$ cat src/rtl/multitone_gen.sv
// Multi-channel square-wave tone generator with per-note duration timers and a
// registered speaker mixer (OR / XOR / round-robin / mute).
module multitone_gen #(
   parameter int FCLK  = 50000000,
   parameter int NCH   = 4,
   parameter int FW    = 32,
   parameter int RR_SH = 10
) (
   input  logic                                       clk,
   input  logic                                       reset_n,
   input  logic                                       wr,
   input  logic [((NCH > 1) ? $clog2(NCH) : 1) - 1:0] wr_ch,
   input  logic [FW-1:0]                              wr_freq,
   input  logic [15:0]                                wr_dur,
   input  logic [1:0]                                 mode,
   output logic [NCH-1:0]                             active,
   output logic [NCH-1:0]                             done,
   output logic [NCH-1:0]                             ch_out,
   output logic                                       spkr
);

   localparam int            CHW    = (NCH > 1) ? $clog2(NCH) : 1;
   localparam int            MS_DIV = (FCLK / 1000 < 1) ? 1 : FCLK / 1000;
   localparam logic [FW-1:0] F_HALF = FW'(FCLK / 2);
   localparam logic [FW+1:0] F_CLK  = (FW+2)'(FCLK);

   logic [FW-1:0]    freq_q [NCH];
   logic [FW-1:0]    freq_d [NCH];
   logic [15:0]      dur_q  [NCH];
   logic [15:0]      dur_d  [NCH];
   logic [FW:0]      acc_q  [NCH];
   logic [FW:0]      acc_d  [NCH];
   logic [FW+1:0]    acc_sum[NCH];
   logic [NCH-1:0]   sq_q, sq_d;
   logic [NCH-1:0]   active_q, active_d;
   logic [NCH-1:0]   done_q, done_d;
   logic [31:0]      ms_cnt_q, ms_cnt_d;
   logic             ms_tick;
   logic [RR_SH-1:0] slot_q, slot_d;
   logic [CHW-1:0]   sel_q, sel_d;
   logic [CHW-1:0]   rr_cand;
   logic             spkr_q, spkr_d;
   logic             wr_hit;
   logic [FW-1:0]    wr_freq_c;

   // Shared millisecond prescaler
   always_comb begin
      ms_tick  = (ms_cnt_q == 32'(MS_DIV - 1));
      ms_cnt_d = ms_tick ? '0 : ms_cnt_q + 32'd1;
   end

   always_comb begin
      wr_hit    = wr && (32'(wr_ch) < 32'(NCH));
      wr_freq_c = (wr_freq > F_HALF) ? F_HALF : wr_freq;
      for (int i = 0; i < NCH; i++) begin
         acc_sum[i] = (FW+2)'(acc_q[i]) + (FW+2)'({freq_q[i], 1'b0});
      end
   end

   // Priority per channel: write, then expiry, then normal tone/duration update.
   always_comb begin
      for (int i = 0; i < NCH; i++) begin
         freq_d[i]   = freq_q[i];
         dur_d[i]    = dur_q[i];
         acc_d[i]    = acc_q[i];
         sq_d[i]     = sq_q[i];
         active_d[i] = active_q[i];
         done_d[i]   = 1'b0;
         if (wr_hit && (wr_ch == CHW'(i))) begin
            freq_d[i]   = wr_freq_c;
            dur_d[i]    = wr_dur;
            acc_d[i]    = '0;
            sq_d[i]     = 1'b0;
            active_d[i] = 1'b1;
         end else if (active_q[i] && ms_tick && (dur_q[i] == 16'd1)) begin
            dur_d[i]    = '0;
            acc_d[i]    = '0;
            sq_d[i]     = 1'b0;
            active_d[i] = 1'b0;
            done_d[i]   = 1'b1;
         end else begin
            if (active_q[i] && ms_tick && (dur_q[i] > 16'd1)) begin
               dur_d[i] = dur_q[i] - 16'd1;
            end
            if (!active_q[i] || (freq_q[i] == '0)) begin
               acc_d[i] = '0;
               sq_d[i]  = 1'b0;
            end else if (acc_sum[i] >= F_CLK) begin
               acc_d[i] = (FW+1)'(acc_sum[i] - F_CLK);
               sq_d[i]  = ~sq_q[i];
            end else begin
               acc_d[i] = (FW+1)'(acc_sum[i]);
            end
         end
      end
   end

   // Round-robin selector: at slot end, hop to the next active channel after sel.
   // Scanning downward lets the nearest candidate overwrite farther ones.
   always_comb begin
      slot_d  = slot_q + RR_SH'(1);
      sel_d   = sel_q;
      rr_cand = '0;
      for (int k = NCH; k >= 1; k--) begin
         rr_cand = CHW'((int'(sel_q) + k) % NCH);
         if ((&slot_q) && active_q[rr_cand]) begin
            sel_d = rr_cand;
         end
      end
   end

   always_comb begin
      case (mode)
         2'd0:    spkr_d = |sq_q;
         2'd1:    spkr_d = ^sq_q;
         2'd2:    spkr_d = sq_q[sel_q] & active_q[sel_q];
         default: spkr_d = 1'b0;
      endcase
   end

   // NOTE: the per-channel arrays are ordinary flops rather than a RAM, so they
   // are cleared by reset along with everything else.
   always_ff @(posedge clk) begin
      if (!reset_n) begin
         for (int i = 0; i < NCH; i++) begin
            freq_q[i] <= '0;
            dur_q[i]  <= '0;
            acc_q[i]  <= '0;
         end
         sq_q     <= '0;
         active_q <= '0;
         done_q   <= '0;
         ms_cnt_q <= '0;
         slot_q   <= '0;
         sel_q    <= '0;
         spkr_q   <= 1'b0;
      end else begin
         for (int i = 0; i < NCH; i++) begin
            freq_q[i] <= freq_d[i];
            dur_q[i]  <= dur_d[i];
            acc_q[i]  <= acc_d[i];
         end
         sq_q     <= sq_d;
         active_q <= active_d;
         done_q   <= done_d;
         ms_cnt_q <= ms_cnt_d;
         slot_q   <= slot_d;
         sel_q    <= sel_d;
         spkr_q   <= spkr_d;
      end
   end

   assign active = active_q;
   assign done   = done_q;
   assign ch_out = sq_q;
   assign spkr   = spkr_q;

endmodule

$ cat config.mk
export PLATFORM = asap7
export DESIGN_NAME = multitone_gen
export DESIGN_NICKNAME = d
export VERILOG_FILES = /design/src/rtl/multitone_gen.sv
export SDC_FILE = /design/constraint.sdc
export NUM_CORES = 1
export LEC_CHECK = 0
export BUFFER_PORTS_ARGS = -buffer_cell BUFx3_ASAP7_75t_R
export CAP_MARGIN = 0
export CORE_UTILIZATION = 64
export CORNER = TC
export DETAILED_ROUTE_END_ITERATION = 8
export GPL_ROUTABILITY_DRIVEN = 0
export PLACE_DENSITY_LB_ADDON = 0.1
export SLEW_MARGIN = 20
export SYNTH_ARGS = -nofsm -noshare
export SYNTH_HDL_FRONTEND = slang
export SYNTH_SLANG_ARGS = --single-unit
$ cat constraint.sdc
# times in ps, capacitances in fF
create_clock -name clk -period 620 [get_ports clk]
set_input_delay 31 -clock clk [delete_from_list [all_inputs] [get_ports clk]]
set_output_delay 31 -clock clk [all_outputs]
set_load 1 [all_outputs]
==> impl_metrics.csv, run 1 <==
group,metric,value,unit
clock_network,clk_latency,96,ps
setup_path,reg2reg_slack,12,ps
setup_path,worst-path-buf-inv,2,
logic_synthesis,yosys-top-cells-count,"DFFHQNx1, AND2x2, NAND2x1",
power_and_ir_drop,p_leak,405.9,nW
layout,syn_to_final_growth,4.106,%
setup_path,crit_path_start_kind,"register",
route,drt_pass1_iterations,4,
die,core-area,594.4,um^2
sta,max_slew.worst_pin.slew,215.0,ps
setup_path,cp.required,698,ps
sta,grt_setup_unrepaired,"false",
sta,relSlewSlack,0.3282,
logic_synthesis,syn_inst,2976,
global_routing,grt_overflow_total,0,
logic_synthesis,ys.flop_type,"DFFHQNx1",
logic_synthesis,synthesis.area,385.3,um^2
logic_synthesis,synth_top_area_cell,"DFFHQNx1",
sta,max_freq,1646,MHz
die,dieArea,704.2,um^2
setup_path,critPathLaunch,"freq_q[0][1]$_SDFFE_PN0P_",
setup_path,cp_max_fo,19,
place,place_area,388.7,um^2
logic_synthesis,yosys.cell_types.count,42,
route,via_per_inst,8.578,
logic_synthesis,ys_ff_latch,349,
clock_network,cts.sinks,349,
route,drc,0,
place,place_hpwl,6291,um
logic_synthesis,syn_area_per_cell,0.1295,um^2
setup_path,crit_slowest_cell,"DFFHQNx1",
global_routing,grt_max_degree,76,
die,die_h,26.54,um
logic_synthesis,yosysMostFrequentCell,"DFFHQNx1",
clock_network,clock_path_buffers,3,
setup_path,regToRegEndpoint,"acc_q[0][11]$_SDFF_PP0_",
layout,regArea,101.8,um^2
place,dp_worst_setup_slack,23.25,ps
setup_path,cp.depth,15,
global_routing,grt_pass1_wl,12620,um
setup_path,path_class,"reg2reg",
flow_run,drv_cap,0,
clock_network,clk_pin_slew,19,ps
hold_path,hold-path-cell-count,3,
sta,finalSetupTns,0,ps
logic_synthesis,synthTopCellsByArea,"DFFHQNx1, XNOR2x2, AND2x2",
route,via_count,27391,
layout,antenna_cells,0,
route,drt-total-wl,8179,um
power_and_ir_drop,p_per_area,3665,nW/um^2
setup_path,worstSetupEndpointType,"register",
route,ant_nets,0,
layout,nets,3057,
setup_path,arrival,686,ps
die,io_pins,68,
sta,drv_slew,0,
logic_synthesis,yosys_warnings,1,
setup_path,crit_family,"simple AND/OR/NAND/NOR gates",
sta,hold_viol,0,
logic_synthesis,synth_nets,3035,
sta,fin_crit_sh,0.9800,
clock_network,h-tree-depth,1,
setup_path,max_stage_delay,60,ps
layout,layout-drive-gt1-share,0.4607,
clock_network,root_buffer,"BUFx8",
route,routedWlPerCell,2.562,um
logic_synthesis,ys_seq_area_frac,0.2641,
die,rows,90,
hold_path,hold_path_end,"freq_q[0][23]$_SDFFE_PN0P_",
power_and_ir_drop,ir_drop,2129,uV
sta,skew,10.76,ps
power_and_ir_drop,total_power,0.001470,W
setup_path,crit_chain,"INVx1 > FAx1 > MAJx2 > OA221x2 > OR3x1 > OA211x2 > OR4x1 > AOI22x1 > AND5x1 > OA31x2 > OR4x1 > BUFx6f > AND5x1 > XNOR2x2 > NOR2x1",
die,initial_core_util,0.6482,
sta,setup-violations-final,0,
sta,finalCriticalPeriod,607.6,ps
global_routing,grt.total_usage,0.1357,
clock_network,cts-buffers-inserted,21,
sta,hold_slack,5.401,ps
layout,multi_input_area,267.2,um^2
logic_synthesis,synthArstFlopShare,0,
status,status,"finished, final reports clean",
logic_synthesis,synth_top_area_frac,0.2641,
setup_path,rr_startpoint,"freq_q[0][1]$_SDFFE_PN0P_",
clock_network,cts_tree,"done",
hold_path,hold_class,"in2reg",
hold_path,min-delay-start,"wr_freq[23]",
die,die_w,26.54,um
layout,fillerInstances,3065,
global_routing,grt_pass1_vias,24657,
sta,timing.final.ws_setup,12.39,ps
setup_path,r2r_cells,15,
route,first_iter_violations,769,
place,port_buffers,67,
layout,stdcell_area,401.1,um^2
-- through the flow --
step                instances    util
finish                   3193  0.6748
global route             3193  0.6748
CTS                      3191  0.6742
detailed placement       3105  0.6539
global placement         3105  0.6539
floorplan                2976       -
-- registers in the layout, summed over array words and instances, names as in the netlist, 2 cells and up --
signal    cells
freq_q      100
active        4
done          4
ch_out        4
acc_q       128
ms_cnt_q     32
slot_q       10
sel_q         2
dur_q        64
-- cell usage in the layout, fill, tap and decap left out, types with 57 or more instances in the layout --
| cell | n |
|---|---|
| AND2x2 | 295 |
| AND3x1 | 150 |
| AND4x1 | 112 |
| AO21x1 | 159 |
| AOI21x1 | 67 |
| BUFx3 | 118 |
| DFFHQNx1 | 349 |
| INVx1 | 88 |
| MAJx2 | 57 |
| NAND2x1 | 228 |
| NOR2x1 | 83 |
| OA211x2 | 151 |
| OA21x2 | 128 |
| OR2x2 | 121 |
| OR3x1 | 96 |
| OR4x1 | 62 |
| XNOR2x2 | 208 |
| XOR2x2 | 146 |
-- worst max path at each step --
| stage | end | slack (ps) |
|---|---|---|
| 6_report | acc_q[0][11]$_SDFF_PP0_ | 12 |
| 5_1_grt | acc_q[0][11]$_SDFF_PP0_ | 2 |
| 2_1_floorplan | ms_cnt_q[31]$_SDFF_PP0_ | 36 |
| 4_1_cts | acc_q[0][11]$_SDFF_PP0_ | 23 |
| 3_5_place_dp | acc_q[0][11]$_SDFF_PP0_ | 23 |
| 3_3_place_gp | acc_q[3][22]$_SDFF_PP0_ | 33 |
-- area by class of cell --
cell class / count / area share
multi-input combinational: 2368 / 0.6662
clock inverter: 9 / 0.002290
clock buffer: 29 / 0.01901
sequential: 349 / 0.2537
inverter: 88 / 0.009595
tap: 180 / 0.01308
timing repair buffer: 170 / 0.03616
-- power breakdown --
part	leakage [nW]	switching, W	internal [W]
clock	13.0	0.000252	0.000265
sequential	77.0	0.0000281	0.000690
combinational	316	0.000113	0.000121
-- cell families (layout without fill, tap and decap cells) --
family | after synthesis | in the layout | synth area share
AND/OR/NAND/NOR | 1241 | 1241 | 0.3006
AO/OA/AOI/OAI | 710 | 710 | 0.2232
XOR/XNOR | 356 | 356 | 0.1483
flip-flops | 349 | 349 | 0.2641
buffers and inverters | 259 | 296 | 0.04238
adder cells (fa/ha/maj) | 61 | 61 | 0.02153
-- timing repair --
item | CTS | global route
resized for setup | 0 | 0
hold buffers | 48 | 1
setup buffers | 0 | 0
hold endpoints to repair | 103 | 2
-- metal layers --
metal | part of all wire | vias to the layer above | routed length, um | global-route usage
M1 | - | 10615 | - | -
M2 | 0.38 | 15242 | 3137 | 0.3274
M3 | 0.50 | 1415 | 4109 | 0.2863
M4 | 0.097 | 111 | 795 | 0.02428
M5 | 0.015 | 6 | 126 | 0.01653
M6 | 0.00049 | 2 | 4 | 0.00008842
M7 | 0.00061 | - | 5 | 0.0007143
-- tightest hold or removal path, delay by kind of cell --
kind	cells	cell delay [ps]
buffers and inverters	1	15
AO/OA/AOI/OAI	1	35
AND/OR/NAND/NOR	1	30
No activity file was read; power rests on OpenSTA's default activity.
==> run 2, diff against run 1 <==
--- a/config.mk
+++ b/config.mk
@@ -12,7 +12,6 @@
 export DETAILED_ROUTE_END_ITERATION = 8
 export GPL_ROUTABILITY_DRIVEN = 0
 export PLACE_DENSITY_LB_ADDON = 0.1
-export SLEW_MARGIN = 20
 export SYNTH_ARGS = -nofsm -noshare
 export SYNTH_HDL_FRONTEND = slang
 export SYNTH_SLANG_ARGS = --single-unit
==> constraint.sdc (replaced) <==
# times in ps, capacitances in fF
create_clock -name clk -period 560 [get_ports clk]
set_input_delay 28 -clock clk [delete_from_list [all_inputs] [get_ports clk]]
set_output_delay 28 -clock clk [all_outputs]
set_load 1 [all_outputs]
==> impl_metrics.csv, run 2 (same netlist as run 1, synthesis figures left out) <==
group,metric,value,unit
layout,antenna_cells,0,
die,io_pins,68,
setup_path,regToRegEndpoint,"acc_q[0][27]$_SDFF_PP0_",
layout,fillerInstances,3062,
route,wl_m2,3198,um
die,initial_core_util,0.6482,
setup_path,crit_path_start_kind,"register",
status,violations,"setup timing",
setup_path,cp.required,639,ps
clock_network,clock_path_buffers,3,
clock_network,h-tree-depth,1,
hold_path,hold_path_end,"dur_q[2][7]$_SDFFE_PN0P_",
power_and_ir_drop,ir_drop,2292,uV
route,wl_m4,794,um
setup_path,arrival,646,ps
sta,hold_slack,6.517,ps
route,drc,0,
sta,drv_slew,0,
die,dieArea,704.2,um^2
layout,top_register,"acc_q",
route,first_iter_violations,773,
sta,relSlewSlack,0.3248,
sta,grt_setup_unrepaired,"true",
clock_network,cts-buffers-inserted,21,
clock_network,clk_pin_slew,20,ps
flow_run,drv_cap,0,
die,die_w,26.54,um
power_and_ir_drop,p_leak,435.2,nW
clock_network,clk_latency,93,ps
hold_path,hold_class,"in2reg",
hold_path,min-delay-start,"wr_dur[7]",
sta,setup-violations-final,9,
layout,reg.largest.list,"acc_q (128), freq_q (100), dur_q (64)",
route,drt-total-wl,8441,um
route,ant_nets,0,
place,port_buffers,67,
sta,hold_viol,0,
global_routing,grt_pass1_wl,13110,um
setup_path,reg2reg_slack,-7,ps
sta,timing.final.ws_setup,-6.874,ps
layout,largest_reg_flops,128,
sta,skew,11.64,ps
layout,layout_commonest_cell,"DFFHQNx1",
setup_path,rr_startpoint,"acc_q[0][2]$_SDFF_PP0_",
clock_network,cts.sinks,349,
clock_network,root_buffer,"BUFx8",
route,via_per_inst,8.448,
status,status,"finished, violations left",
hold_path,hold-path-cell-count,5,
die,core-area,594.4,um^2
sta,finalCriticalPeriod,566.9,ps
die,rows,90,
global_routing,grt.total_usage,0.1404,
layout,final_util,0.6975,
layout,layout-drive-gt1-share,0.4892,
place,place_hpwl,6485,um
global_routing,grt_overflow_total,0,
route,routedWlPerCell,2.530,um
sta,max_freq,1764,MHz
place,dp_cells,3228,
route,drt_pass1_iterations,4,
setup_path,r2r_cells,15,
setup_path,worstSetupEndpointType,"register",
layout,finalNonFillerCells,3336,
global_routing,grt_pass1_vias,25596,
sta,fin_crit_sh,1.012,
global_routing,grt_max_degree,88,
layout,mostFrequentLayoutCells,"DFFHQNx1, AND2x2, BUFx3",
route,dr_wl_m3,4343,um
layout,syn_to_final_growth,7.610,%
layout,nets,3201,
sta,max_slew.worst_pin.slew,216.1,ps
setup_path,path_class,"reg2reg",
setup_path,cp_max_fo,5,
route,via_count,28183,
power_and_ir_drop,p_per_area,3945,nW/um^2
die,die_h,26.54,um
clock_network,cts_tree,"done",
run 2: area by class of cell:
type | count | area [um^2] | area share
Timing Repair Buffer | 313 | 27.26 | 0.06575
Clock inverter | 9 | 0.8311 | 0.002004
Sequential cell | 349 | 101.8 | 0.2455
Tap cell | 180 | 5.249 | 0.01266
Inverter | 88 | 3.893 | 0.009389
Multi-Input combinational cell | 2369 | 268.1 | 0.6467
Clock buffer | 28 | 7.480 | 0.01804
run 2: worst max-delay path by stage:
stage	startpoint	to	slack, ps	depth (start not counted)
CTS	acc_q[0][1]$_SDFF_PP0_	acc_q[0][19]$_SDFF_PP0_	-2	15
detailed placement	acc_q[0][1]$_SDFF_PP0_	acc_q[0][8]$_SDFF_PP0_	-10	15
floorplan	ms_cnt_q[0]$_SDFF_PP0_	ms_cnt_q[31]$_SDFF_PP0_	-23	12
finish	acc_q[0][2]$_SDFF_PP0_	acc_q[0][27]$_SDFF_PP0_	-7	15
global route	acc_q[0][1]$_SDFF_PP0_	acc_q[0][27]$_SDFF_PP0_	-19	15
global placement	acc_q[0][1]$_SDFF_PP0_	acc_q[0][8]$_SDFF_PP0_	-4	15
run 2: routing by layer:
| metal | GRT usage | part of all wire |
|---|---|---|
| M5 | 0.01357 | 0.012 |
| M6 | 0 | 0 |
| M2 | 0.3381 | 0.38 |
| M7 | 0 | 0 |
| M4 | 0.01781 | 0.094 |
| M3 | 0.3054 | 0.51 |
run 2: critical path, cell delays in order (launching register included):
cell and delay (ps):
DFFHQNx1 62, INVx2 16, FAx1 27, MAJx2 37, OA221x2 39, OR4x1 46, AO31x2 25, OA221x2 36
OR5x1 45, XOR2x2 31, OR4x1 37, OR4x1 44, BUFx3 27, AND3x4 31, XNOR2x2 28, AND2x2 19
run 2: through the flow:
step / TNS, ps / setup WS, ps / total power, W / area [um^2]
final: -16.15 / -6.874 / 0.001636 / 414.6
after global placement: -12.34 / -4.049 / 0.001081 / 400.1
after global routing: -213.7 / -19.01 / 0.001669 / 414.6
after detailed placement: -50.71 / -9.885 / 0.001084 / 400.1
after CTS: -8.771 / -2.169 / 0.001633 / 412.2
after floorplan: -55.73 / -23.00 / 0.001037 / 386.0
run 2: repair_timing:
item	CTS	global route
pin swaps	2	36
hold endpoints to repair	118	0
setup buffers	3	19
gates cloned	0	1
hold buffers	48	0
endpoints found under the setup margin	10	56
resized for setup	1	16
run 2: power by group:
group	internal [W]	switching, W	leakage, nW
registers	0.000764	0.0000246	77.1
clock network	0.000288	0.000276	12.6
logic	0.000145	0.000136	346
total	0.00120	0.000437	435
